`src/rtl/axi_rd_slave.sv`:
```
// Fixed-length AXI read-data burst source: captures beats from a free-running
// DATA_IN into a small FIFO and drains them under RREADY back-pressure.
module axi_rd_slave #(
  parameter int unsigned DATA_W     = 32,
  parameter int unsigned BURST_LEN  = 16,
  parameter int unsigned FIFO_DEPTH = 4
) (
  input  logic              clk,
  input  logic              rstn,
  input  logic              key,
  input  logic [DATA_W-1:0] DATA_IN,
  output logic [DATA_W-1:0] S_RDATA,
  output logic              S_RVALID,
  output logic              S_RLAST,
  input  logic              M_RREADY,
  output logic              busy,
  output logic              done
);

  localparam int unsigned CW = $clog2(BURST_LEN + 1);
  localparam int unsigned PW = $clog2(FIFO_DEPTH);
  localparam int unsigned OW = PW + 1;

  typedef enum logic [1:0] {
    ST_IDLE  = 2'd0,
    ST_BURST = 2'd1,
    ST_DONE  = 2'd2
  } state_t;

  state_t            r_state;
  state_t            w_state_nxt;
  logic [CW-1:0]     r_cap_cnt;
  logic [CW-1:0]     r_beat_cnt;
  logic [PW-1:0]     r_wr_ptr;
  logic [PW-1:0]     r_rd_ptr;
  logic [OW-1:0]     r_count;
  logic [DATA_W-1:0] r_mem [FIFO_DEPTH];

  logic w_empty;
  logic w_full;
  logic w_push;
  logic w_pop;
  logic w_last;

  assign w_empty  = (r_count == '0);
  assign w_full   = (r_count == OW'(FIFO_DEPTH));
  assign w_last   = (r_beat_cnt == CW'(BURST_LEN - 1));
  assign w_pop    = S_RVALID & M_RREADY;

  // All outputs are functions of registered state only.
  assign S_RVALID = ~w_empty;
  assign S_RLAST  = S_RVALID & w_last;
  assign S_RDATA  = w_empty ? '0 : r_mem[r_rd_ptr];
  assign busy     = (r_state != ST_IDLE);
  assign done     = (r_state == ST_DONE);

  always_ff @(posedge clk or negedge rstn) begin
    if (!rstn) r_state <= ST_IDLE;
    else       r_state <= w_state_nxt;
  end

  // Fullness is taken before any same-edge pop, so a full FIFO never accepts a push.
  always_comb begin
    w_state_nxt = r_state;
    w_push      = 1'b0;
    case (r_state)
      ST_IDLE: begin
        if (key) w_state_nxt = ST_BURST;
      end
      ST_BURST: begin
        w_push = (r_cap_cnt < CW'(BURST_LEN)) && !w_full;
        if (w_pop && w_last) w_state_nxt = ST_DONE;
      end
      ST_DONE: begin
        w_state_nxt = ST_IDLE;
      end
      default: begin
        w_state_nxt = ST_IDLE;
      end
    endcase
  end

  // Counters and FIFO pointers; everything clears on the way back to IDLE.
  always_ff @(posedge clk or negedge rstn) begin
    if (!rstn) begin
      r_cap_cnt  <= '0;
      r_beat_cnt <= '0;
      r_wr_ptr   <= '0;
      r_rd_ptr   <= '0;
      r_count    <= '0;
    end else if (r_state == ST_DONE) begin
      r_cap_cnt  <= '0;
      r_beat_cnt <= '0;
      r_wr_ptr   <= '0;
      r_rd_ptr   <= '0;
      r_count    <= '0;
    end else begin
      if (w_push) begin
        r_wr_ptr  <= r_wr_ptr + PW'(1);
        r_cap_cnt <= r_cap_cnt + CW'(1);
      end
      if (w_pop) begin
        r_rd_ptr   <= r_rd_ptr + PW'(1);
        r_beat_cnt <= r_beat_cnt + CW'(1);
      end
      case ({w_push, w_pop})
        2'b10:   r_count <= r_count + OW'(1);
        2'b01:   r_count <= r_count - OW'(1);
        default: r_count <= r_count;
      endcase
    end
  end

  // Storage needs no reset: reads are masked to zero while empty.
  always_ff @(posedge clk) begin
    if (w_push) r_mem[r_wr_ptr] <= DATA_IN;
  end

endmodule

```
`config.mk`:
```
export PLATFORM = ihp-sg13g2
export DESIGN_NAME = axi_rd_slave
export DESIGN_NICKNAME = d
export VERILOG_FILES = /design/src/rtl/axi_rd_slave.sv
export SDC_FILE = /design/constraint.sdc
export NUM_CORES = 1
export LEC_CHECK = 0
export BUFFER_PORTS_ARGS = -buffer_cell sg13g2_buf_2
export CAP_MARGIN = 15
export CORE_MARGIN = 35
export CORE_UTILIZATION = 35
export CTS_BUF_LIST = sg13g2_buf_4 sg13g2_buf_8
export CTS_CLUSTER_DIAMETER = 50
export CTS_CLUSTER_SIZE = 6
export DETAILED_ROUTE_END_ITERATION = 7
export GPL_TIMING_DRIVEN = 0
export PLACE_DENSITY = 0.52
export SETUP_SLACK_MARGIN = 0.15
export SYNTH_ARGS = -nofsm -noshare
export SYNTH_HDL_FRONTEND = slang
export SYNTH_SLANG_ARGS = --single-unit
```
`constraint.sdc`:
```
create_clock -name clk -period 1.2 [get_ports clk]
set_input_delay 0 -clock clk [delete_from_list [all_inputs] [get_ports clk]]
set_output_delay 0 -clock clk [all_outputs]
set_load 0.02 [all_outputs]
```
==> results.sh, run 1 <==
export IMPL_wl_um=24800
export IMPL_overflow_after_grt=0
export IMPL_report_final_setup_viol=139
export IMPL_layout_cells_non_filler=846
export IMPL_postSynthCellCount=459
export IMPL_ys_warn_count=1
export IMPL_total_power_divided_by_cell_area_nw_per_um2=1500
export IMPL_static_leakage_power_nw=1210
export IMPL_intPower_mw=22.1
export IMPL_fp_coreArea_um2=35100
export IMPL_cap_viol_max_count=0
export IMPL_ctsHtreeMaxLevel=5
export IMPL_portBuffers=70
export IMPL_worst_ep_arrival_time_ps=1540
export IMPL_grt_metal4_usage_pct=0
export IMPL_die_area_um2=67400
export IMPL_slew_viol_final=0
export IMPL_top_usage_layer="Metal2"
export IMPL_hp_class="in -> reg"
export IMPL_timing_critical_path_from="r_state[1]"
export IMPL_tritoncts="built"
export IMPL_grt_first_pass_wirelength_um=37700
export IMPL_drive_above_1_share_pct=31.4
export IMPL_worstSkewPairLatency_ps=310
export IMPL_global_route_usage_total_pct=4.88
export IMPL_drt_first_iter_violations=118
export IMPL_wl_per_cell_um=29.4
export IMPL_vdd_ir_drop_worst_v=0.0183
export IMPL_synth_comb_area_leader="multiplexers"
export IMPL_gr_usage_metal2_pct=11.5
export IMPL_post_layout_total_power_mw=28.7
export IMPL_metal3RoutedLength_um=11300
export IMPL_fill_cells=1770
export IMPL_post_route_cell_area_um2=19100
export IMPL_rr_startpoint="r_state[1]"
export IMPL_failing_checks="fanout limit, setup timing"
export IMPL_relSlewSlack_pct=89.6
export IMPL_drtPass1Iterations=4
export IMPL_finish_utilization_pct=54.5
export IMPL_routabilityCongestion=0.509
export IMPL_grt_pass1_vias=5139
export IMPL_worst_slew_pin_slew_ps=262
export IMPL_synth_simple_area_share_pct=6.05
export IMPL_timing_critical_path_fanout_max=4
export IMPL_num_nets_final=871
export IMPL_number_of_max_fanout_violations_in_the_final_report=1
export IMPL_antenna_left=0
export IMPL_floorplan_die_width_um=260
export IMPL_cp_data_required_time_ps=1380
export IMPL_grt_setup_unrepaired="yes"
export IMPL_n_antenna_cell=0
export IMPL_fmax_ghz=0.734
export IMPL_critical_path_endpoint="r_mem[1][27]"
export IMPL_ff2ff_path_depth=11
export IMPL_wl_metal4_um=154
export IMPL_synth_compound_area_share_pct=0.720
export IMPL_crit_path_category="reg -> reg"
export IMPL_ctsLongestPathBuffers=3
export IMPL_cp_end_kind="flop"
export IMPL_worst_clock_skew_ps=8.58
export IMPL_grt_metal3_usage_pct=8.30
export IMPL_synthesized_area_fraction_occupied_by_xor_and_xnor_cells_pct=1.50
export IMPL_ioPinCount=72
export IMPL_comb_power_share_pct=45.9
export IMPL_clock_slew_seen_by_the_registers_of_the_worst_setup_and_hold_paths_ps=20
export IMPL_synth_sequential_area_ratio_pct=57.2
export IMPL_final_critical_path_setup_slack_ps=-162
export IMPL_rrSetupSlack_ps=-160
export IMPL_tapcell_inserted=0
export IMPL_power_frac_clock_pct=16.0
export IMPL_syn_avg_cell_area_um2=27.4
export IMPL_finalWorstPathRequiredPeriod_ps=1360
export IMPL_critPathLaunchType="flop"
export IMPL_via_per_inst=5.29
export IMPL_area_delta_synth_final_pct=51.9
export IMPL_grt_start_max_net_pins=17
export IMPL_clock_tree_root_cell="buf_8"
export IMPL_route_vias_total=4474
export IMPL_p_sw_share_pct=22.9
export IMPL_whs_ps=263
export IMPL_post_dp_cell_area_um2=14400
export IMPL_die_height_um=260
export IMPL_yosys_mux_area_fraction_pct=28.3
export IMPL_netlist_area_um2=12600
export IMPL_synth_distinct_cells=31
export IMPL_run_status="finished with violations"
export IMPL_fp_row_count=49
export IMPL_power_sequential_fraction_pct=38.1
export IMPL_floorplan_initialDensity_pct=35.9
export IMPL_hold_viol=0
export IMPL_clock_tree_sinks=147
export IMPL_ys_ff_latch=147
export IMPL_reg_to_reg_endpoint="r_mem[1][27]"
export IMPL_number_of_antenna_violations_at_the_first_check_in_global_routing=0
export IMPL_route_detailed_drc=0
export IMPL_tritoncts_num_buffers=49
export IMPL_placement_setup_worst_slack_ps=-581
export IMPL_final_setup_tns_ps=-15710
export IMPL_dpl_cells=683
export IMPL_p_switching_mw=6.57
export IMPL_finalCritPeriodShare_pct=113
export IMPL_detail_route_wirelength_metal2_um=13400
export IMPL_hpwlAfterDp_um=17700
-- worst min path at each step --
stage | slack [ps] | cells past startpoint | startpoint | end
final | 260 | 4 | key | r_state[0]
after global routing | 240 | 3 | DATA_IN[7] | r_mem[3][7]
after global placement | 180 | 3 | key | r_state[0]
after CTS | 240 | 4 | key | r_state[0]
after detailed placement | 190 | 3 | key | r_state[0]
after floorplan | 100 | 0 | rstn | r_beat_cnt[0]
-- area by class of cell --
cell class	instances	area (um^2)	area share (%)
Tie cell	128	929	4.85
Buffer	36	1110	5.80
Clock inverter	13	70.8	0.370
Multi-Input combinational cell	268	4750	24.8
Timing Repair Buffer	198	3860	20.1
Inverter	7	56.2	0.294
Sequential cell	147	7210	37.7
Clock buffer	49	1160	6.04
-- registers in the layout (all words and copies together) (netlist names) --
name and cells:
r_count 3, r_rd_ptr 2, r_beat_cnt 5, r_state 2
r_wr_ptr 2, r_mem 128, r_cap_cnt 5
-- synth_stat cells, drive strengths merged --
cell type / count / area (um^2)
and2: 3 / 29.0
inv: 7 / 38.1
mux4: 32 / 1220
or2: 1 / 10.9
dfrbpq: 147 / 7200
o21ai: 6 / 54.4
and4: 1 / 14.5
buf: 36 / 740
xnor2: 7 / 102
a21oi: 4 / 36.3
nor2: 17 / 127
xor2: 6 / 87.1
nand2: 6 / 43.5
nand3: 6 / 54.4
or3: 2 / 25.4
nand2b: 3 / 32.7
nor2b: 34 / 308
mux2: 129 / 2350
nor3: 3 / 27.2
nand3b: 1 / 12.7
nor4: 4 / 43.5
nand4: 3 / 32.7
tiehi: 1 / 7.26
-- power by group through the flow --
stage	Combinational, mW	Clock, mW	Sequential (mW)
floorplan	6.11	0	10.7
global placement	8.11	0	10.9
detailed placement	8.34	0	11.0
CTS	11.8	4.66	11.0
global route	14.0	4.90	11.1
finish	13.2	4.57	10.9
-- routing by layer --
layer / vias to the layer above / part of all wire (%)
Metal5: - / 0
Metal4: 0 / 0.62
Metal3: 28 / 45
Metal2: 1996 / 54
Metal1: 2450 / -
-- worst max-delay path: stages, from the launching register on --
cell and delay (ps):
dfrbpq_2 180, nand2b_2 120, nor2_2 70, buf_8 90, buf_16 60, and2_2 100, buf_8 70, nand3b_1 120
buf_8 130, buf_1 80, buf_8 80, mux2_2 140
-- kinds of logic (layout without fill, tap and decap cells) --
group                  after synthesis  after routing
multiplexers                       161            161
XOR/XNOR                            13             13
other                                1            128
buffers and inverters               43            303
flip-flops                         147            147
AND/OR/NAND/NOR                     84             84
AO/OA/AOI/OAI                       10             10
-- cell usage in the layout (no fill, tap or decap), types with 6 or more instances in the layout --
| master | Yosys | layout |
|---|---|---|
| nand3_1 | 6 | 6 |
| dfrbpq_1 | 147 | 143 |
| buf_1 | 10 | 31 |
| nor2b_2 | 0 | 27 |
| nor2_1 | 16 | 16 |
| dlygate4sd3_1 | 0 | 35 |
| buf_4 | 6 | 6 |
| xor2_1 | 6 | 6 |
| buf_16 | 9 | 46 |
| nor2b_1 | 34 | 7 |
| o21ai_1 | 6 | 6 |
| tiehi | 1 | 128 |
| buf_2 | 6 | 51 |
| mux2_1 | 125 | 125 |
| mux4_1 | 32 | 32 |
| xnor2_1 | 7 | 7 |
| buf_8 | 5 | 114 |
| inv_1 | 7 | 18 |
-- timing repair --
item                                    CTS  global route
endpoints found under the setup margin  178           178
pin swaps                                 8             6
endpoints found under the hold margin   134             0
resized for setup                       195            70
setup buffers                            47            19
hold buffers                             35             0
Note: power is estimated with default switching activity, not from simulation.
==> run 2, diff against run 1 <==
--- a/config.mk
+++ b/config.mk
@@ -14,7 +14,8 @@
 export CTS_CLUSTER_SIZE = 6
 export DETAILED_ROUTE_END_ITERATION = 7
 export GPL_TIMING_DRIVEN = 0
-export PLACE_DENSITY = 0.52
+export HOLD_SLACK_MARGIN = 0.15
+export PLACE_DENSITY = 0.5
 export SETUP_SLACK_MARGIN = 0.15
 export SYNTH_ARGS = -nofsm -noshare
 export SYNTH_HDL_FRONTEND = slang
==> constraint.sdc (replaced) <==
create_clock -name clk -period 1.4 [get_ports clk]
set_input_delay 0.42 -clock clk [delete_from_list [all_inputs] [get_ports clk]]
set_output_delay 0.42 -clock clk [all_outputs]
set_load 0.02 [all_outputs]
==> results.sh, run 2 (synthesis gave the netlist of run 1 again) <==
export IMPL_vdd_ir_drop_worst_v=0.0150
export IMPL_rrSetupSlack_ps=-30
export IMPL_worstSkewPairLatency_ps=300
export IMPL_finalCritPeriodShare_pct=114
export IMPL_portBuffers=70
export IMPL_die_area_um2=67400
export IMPL_number_of_antenna_violations_at_the_first_check_in_global_routing=0
export IMPL_total_power_divided_by_cell_area_nw_per_um2=1300
export IMPL_clock_tree_sinks=147
export IMPL_relSlewSlack_pct=89.7
export IMPL_top_layer="Metal4"
export IMPL_number_of_max_fanout_violations_in_the_final_report=1
export IMPL_metal3RoutedLength_um=11400
export IMPL_antenna_left=0
export IMPL_regMostFlops="r_mem"
export IMPL_final_critical_path_setup_slack_ps=-196
export IMPL_ioPinCount=72
export IMPL_static_leakage_power_nw=1230
export IMPL_die_height_um=260
export IMPL_wl_um=25200
export IMPL_rr_startpoint="r_state[1]"
export IMPL_final_common_cell="dfrbpq_1"
export IMPL_area_delta_synth_final_pct=50.3
export IMPL_fmax_ghz=0.626
export IMPL_hold_path_startpoint="key"
export IMPL_worst_hold_path_stage_count=3
export IMPL_tritoncts_num_buffers=49
export IMPL_cts_hold_buf=0
export IMPL_grt_setup_unrepaired="yes"
export IMPL_drive_above_1_share_pct=33.3
export IMPL_tapcell_inserted=0
export IMPL_routabilityCongestion=0.507
export IMPL_finalWorstPathRequiredPeriod_ps=1600
export IMPL_slew_viol_final=0
export IMPL_route_detailed_drc=0
export IMPL_wl_metal4_um=195
export IMPL_reg_to_reg_endpoint="r_mem[3][13]"
export IMPL_crit_path_category="reg -> out"
export IMPL_placement_setup_worst_slack_ps=-526
export IMPL_fp_coreArea_um2=35100
export IMPL_fp_row_count=49
export IMPL_post_layout_total_power_mw=24.7
export IMPL_drt_first_iter_violations=113
export IMPL_cp_data_required_time_ps=980
export IMPL_global_route_usage_total_pct=4.91
export IMPL_cp_end_kind="primary output"
export IMPL_floorplan_die_width_um=260
export IMPL_grt_start_max_net_pins=17
export IMPL_tritoncts="built"
export IMPL_largest_reg_flops=128
export IMPL_grt_first_pass_wirelength_um=37400
export IMPL_highest_count_cells_in_the_layout_ignoring_fill_and_taps="dfrbpq_1 (142), tiehi (128), mux2_1 (125), buf_8 (120), buf_16 (54)"
export IMPL_timing_critical_path_fanout_max=8
export IMPL_hold_viol=0
export IMPL_clock_tree_root_cell="buf_8"
export IMPL_via_per_inst=5.37
export IMPL_ctsHtreeMaxLevel=5
export IMPL_floorplan_initialDensity_pct=35.9
export IMPL_timing_hold_worst_endpoint="r_state[0]"
export IMPL_report_final_setup_viol=87
export IMPL_failing_checks="fanout limit, setup timing"
export IMPL_hp_class="in -> reg"
export IMPL_wl_per_cell_um=31.0
export IMPL_clock_slew_seen_by_the_registers_of_the_worst_setup_and_hold_paths_ps=30
export IMPL_detail_route_wirelength_metal2_um=13600
export IMPL_hpwlAfterDp_um=17700
export IMPL_n_antenna_cell=0
export IMPL_ff2ff_path_depth=12
export IMPL_worst_ep_arrival_time_ps=1180
export IMPL_reg_largest_list="r_mem (128), r_beat_cnt (5), r_cap_cnt (5)"
export IMPL_route_vias_total=4371
export IMPL_grt_pass1_vias=4870
export IMPL_drtPass1Iterations=4
export IMPL_worst_slew_pin_slew_ps=258
export IMPL_run_status="finished with violations"
export IMPL_overflow_after_grt=0
export IMPL_critPathLaunchType="flop"
export IMPL_num_nets_final=839
export IMPL_cap_viol_max_count=0
export IMPL_ctsLongestPathBuffers=3
export IMPL_worst_clock_skew_ps=5.02
-- run 2: changes by cell type in the layout (fill, tap and decap cells not counted), moves of 2 or more --
cell           previous run  this run
dlygate4sd3_1            35         0
buf_16                   46        54
buf_8                   114       120
buf_1                    31        26
buf_2                    51        48
buf_4                     6         3
inv_2                     0         2
nand2_1                   2         4
nand2_2                   4         2
nor2b_1                   7         9
nor2b_2                  27        25
-- run 2: worst max path at each step --
stage,start,endpoint,slack [ps],depth (start not counted)
6_report,r_rd_ptr[0],S_RDATA[12],-200,6
5_1_grt,r_rd_ptr[0],S_RDATA[22],-280,6
4_1_cts,r_rd_ptr[0],S_RDATA[22],-220,6
3_5_place_dp,r_rd_ptr[0],S_RDATA[22],-530,6
3_3_place_gp,r_rd_ptr[1],S_RDATA[12],-230,5
2_1_floorplan,r_rd_ptr[0],S_RDATA[22],130,4
-- run 2: metal layers --
layer | vias to the layer above | GRT usage, %
Metal1 | 2385 | -
Metal2 | 1963 | 11.8
Metal3 | 23 | 8.24
Metal4 | 0 | 0
Metal5 | - | 0
-- run 2: cell type report --
class | instances | area, um^2
Fill cell | 1767 | 16200
Sequential cell | 147 | 7210
Multi-Input combinational cell | 268 | 4730
Timing Repair Buffer | 166 | 3620
Buffer | 36 | 1170
Clock buffer | 49 | 1160
Tie cell | 128 | 929
Clock inverter | 13 | 70.8
Inverter | 7 | 47.2
-- run 2: metrics by stage --
stage,util (%),cells,TNS (ps),cell area (um^2),hold slack [ps]
2_1_floorplan,-,586,0,13600,257
3_3_place_gp,40.4,656,-4490,14200,276
3_5_place_dp,41.0,683,-40590,14400,283
4_1_cts,50.7,785,-6200,17800,277
5_1_grt,53.9,814,-15870,18900,265
6_report,53.9,814,-5680,18900,296
-- run 2: timing repair --
action | in CTS | in global routing
setup endpoints to repair | 171 | 170
pin swaps | 6 | 10
cloned | 0 | 0
setup buffers | 40 | 29
resized for setup | 191 | 79
-- run 2: report_power, final --
| part | internal [mW] | switching, mW |
|---|---|---|
| combinational | 7.78 | 3.58 |
| clock | 2.59 | 1.34 |
| sequential | 8.65 | 0.729 |
| total | 19.0 | 5.65 |
-- run 2: worst max-delay path, stage by stage, from the launching register on --
cell      delay [ps]
dfrbpq_2         180
buf_8             90
buf_16            80
buf_16            80
mux4_1           200
nor2b_2          140
buf_8            100
==> run 3, diff against run 2 <==
--- a/config.mk
+++ b/config.mk
@@ -17,6 +17,7 @@
 export HOLD_SLACK_MARGIN = 0.15
 export PLACE_DENSITY = 0.5
 export SETUP_SLACK_MARGIN = 0.15
+export SKIP_LAST_GASP = 1
 export SYNTH_ARGS = -nofsm -noshare
 export SYNTH_HDL_FRONTEND = slang
 export SYNTH_SLANG_ARGS = --single-unit
==> results.sh, run 3 (synthesis gave the netlist of run 1 again) <==
export IMPL_drt_first_iter_violations=103
export IMPL_hpwlAfterDp_um=17700
export IMPL_fmax_ghz=0.625
export IMPL_cap_viol_max_count=0
export IMPL_worstSkewPairLatency_ps=310
export IMPL_route_vias_total=4344
export IMPL_wl_um=25100
export IMPL_fill_cells=1772
export IMPL_routabilityCongestion=0.507
export IMPL_final_critical_path_setup_slack_ps=-200
export IMPL_worst_clock_skew_ps=5.81
export IMPL_drive_above_1_share_pct=33.2
export IMPL_seq_area_um2=7210
export IMPL_intPower_mw=18.9
export IMPL_grt_pass1_vias=4880
export IMPL_whs_ps=293
export IMPL_wl_per_cell_um=30.9
export IMPL_report_final_setup_viol=80
export IMPL_timing_critical_path_fanout_max=8
export IMPL_largest_reg_flops=128
export IMPL_ctsLongestPathBuffers=3
export IMPL_total_power_divided_by_cell_area_nw_per_um2=1310
export IMPL_ioPinCount=72
export IMPL_critPathLaunchType="flop"
export IMPL_run_status="finished with violations"
export IMPL_post_dp_cell_area_um2=14400
export IMPL_global_route_usage_total_pct=4.90
export IMPL_cp_end_kind="primary output"
export IMPL_fp_row_count=49
export IMPL_ff2ff_path_depth=12
export IMPL_die_area_um2=67400
export IMPL_grt_first_pass_wirelength_um=37200
export IMPL_cts_hold_buf=0
export IMPL_multi_input_area_um2=4730
export IMPL_portBuffers=70
export IMPL_ctsHtreeMaxLevel=5
export IMPL_number_of_antenna_violations_at_the_first_check_in_global_routing=0
export IMPL_floorplan_initialDensity_pct=35.9
export IMPL_post_layout_total_power_mw=24.6
export IMPL_crit_path_category="reg -> out"
export IMPL_cp_data_required_time_ps=980
export IMPL_route_detailed_drc=0
export IMPL_n_antenna_cell=0
export IMPL_failing_checks="fanout limit, setup timing"
export IMPL_p_switching_mw=5.64
export IMPL_power_frac_clock_pct=16.1
export IMPL_slew_viol_final=0
export IMPL_power_sequential_fraction_pct=38.1
export IMPL_vdd_ir_drop_worst_v=0.0143
export IMPL_static_leakage_power_nw=1230
export IMPL_grt_start_max_net_pins=17
export IMPL_clock_tree_sinks=147
export IMPL_number_of_max_fanout_violations_in_the_final_report=1
export IMPL_via_per_inst=5.34
export IMPL_worst_slew_pin_slew_ps=256
export IMPL_tritoncts_num_buffers=49
export IMPL_relSlewSlack_pct=89.8
export IMPL_placement_setup_worst_slack_ps=-526
export IMPL_worst_ep_arrival_time_ps=1180
export IMPL_num_nets_final=838
export IMPL_reg_largest_list="r_mem (128), r_beat_cnt (5), r_cap_cnt (5)"
export IMPL_final_common_cell="dfrbpq_1"
export IMPL_worst_hold_path_stage_count=3
export IMPL_antenna_left=0
export IMPL_highest_count_cells_in_the_layout_ignoring_fill_and_taps="dfrbpq_1 (142), tiehi (128), mux2_1 (125), buf_8 (122), buf_16 (50)"
export IMPL_hold_viol=0
export IMPL_finalWorstPathRequiredPeriod_ps=1600
export IMPL_tritoncts="built"
export IMPL_p_sw_share_pct=23.0
export IMPL_fp_coreArea_um2=35100
export IMPL_clock_slew_seen_by_the_registers_of_the_worst_setup_and_hold_paths_ps=30
export IMPL_regMostFlops="r_mem"
export IMPL_hp_class="in -> reg"
export IMPL_overflow_after_grt=0
export IMPL_grt_setup_unrepaired="yes"
export IMPL_clock_tree_root_cell="buf_8"
export IMPL_comb_power_share_pct=45.8
export IMPL_post_route_cell_area_um2=18800
export IMPL_floorplan_die_width_um=260
export IMPL_die_height_um=260
export IMPL_drtPass1Iterations=4
export IMPL_area_delta_synth_final_pct=49.4
export IMPL_finalCritPeriodShare_pct=114
export IMPL_tapcell_inserted=0
-- run 3: changes by cell type in the layout (fill, tap and decap cells not counted), sizes merged --
cell / change
buf: -1
-- run 3: area by class of cell --
class                      count  share of cell area [%]
clock buffer                  49                    6.14
multi-input combinational    268                    25.1
sequential                   147                    38.3
timing repair buffer         165                    18.6
buffer                        36                    6.22
tie                          128                    4.94
inverter                       7                   0.251
clock inverter                13                   0.376
-- run 3: worst paths after layout --
kind / start / to / slack [ps]
hold reg to reg: r_cap_cnt[4] / r_cap_cnt[4] / 300
setup reg to reg: r_state[1] / r_mem[3][13] / -30
hold / removal: key / r_state[0] / 290
min in group asynchronous: rstn / r_state[1] / 420
max in group asynchronous: rstn / r_beat_cnt[3] / 650
setup / recovery: r_rd_ptr[0] / S_RDATA[12] / -200
-- run 3: routing by layer --
layer	vias to the layer above	track usage (%)	routed length, um	part of all wire (%)
Metal5	-	0	0	0
Metal4	0	0	113	0.45
Metal3	20	8.27	11400	45
Metal2	1943	11.6	13600	54
Metal1	2381	-	-	-
-- run 3: power by group through the flow --
stage / Sequential, mW / Combinational (mW) / Clock, mW
after floorplan: 9.15 / 5.28 / 0
after global placement: 9.35 / 7.00 / 0
after detailed placement: 9.42 / 7.21 / 0
after CTS: 9.38 / 10.2 / 4.00
after global routing: 9.54 / 12.0 / 4.22
final: 9.37 / 11.3 / 3.94
-- run 3: critical path, stage by stage (launching register included) --
cell	delay (ps)
dfrbpq_2	180
buf_8	90
buf_16	80
buf_16	80
mux4_1	200
nor2b_2	140
buf_8	100
-- run 3: stage by stage --
stage | std cells | setup TNS, ps | util (%)
2_1_floorplan | 586 | 0 | -
4_1_cts | 785 | -6200 | 50.5
5_1_grt | 813 | -15850 | 53.6
3_3_place_gp | 656 | -4490 | 40.4
3_5_place_dp | 683 | -40590 | 41.0
6_report | 813 | -5600 | 53.6
-- run 3: what timing repair did --
action	CTS	global route
setup buffers	40	28
hold endpoints to repair	0	0
pin swaps	5	8
gates resized for setup	186	75
setup endpoints to repair	171	169
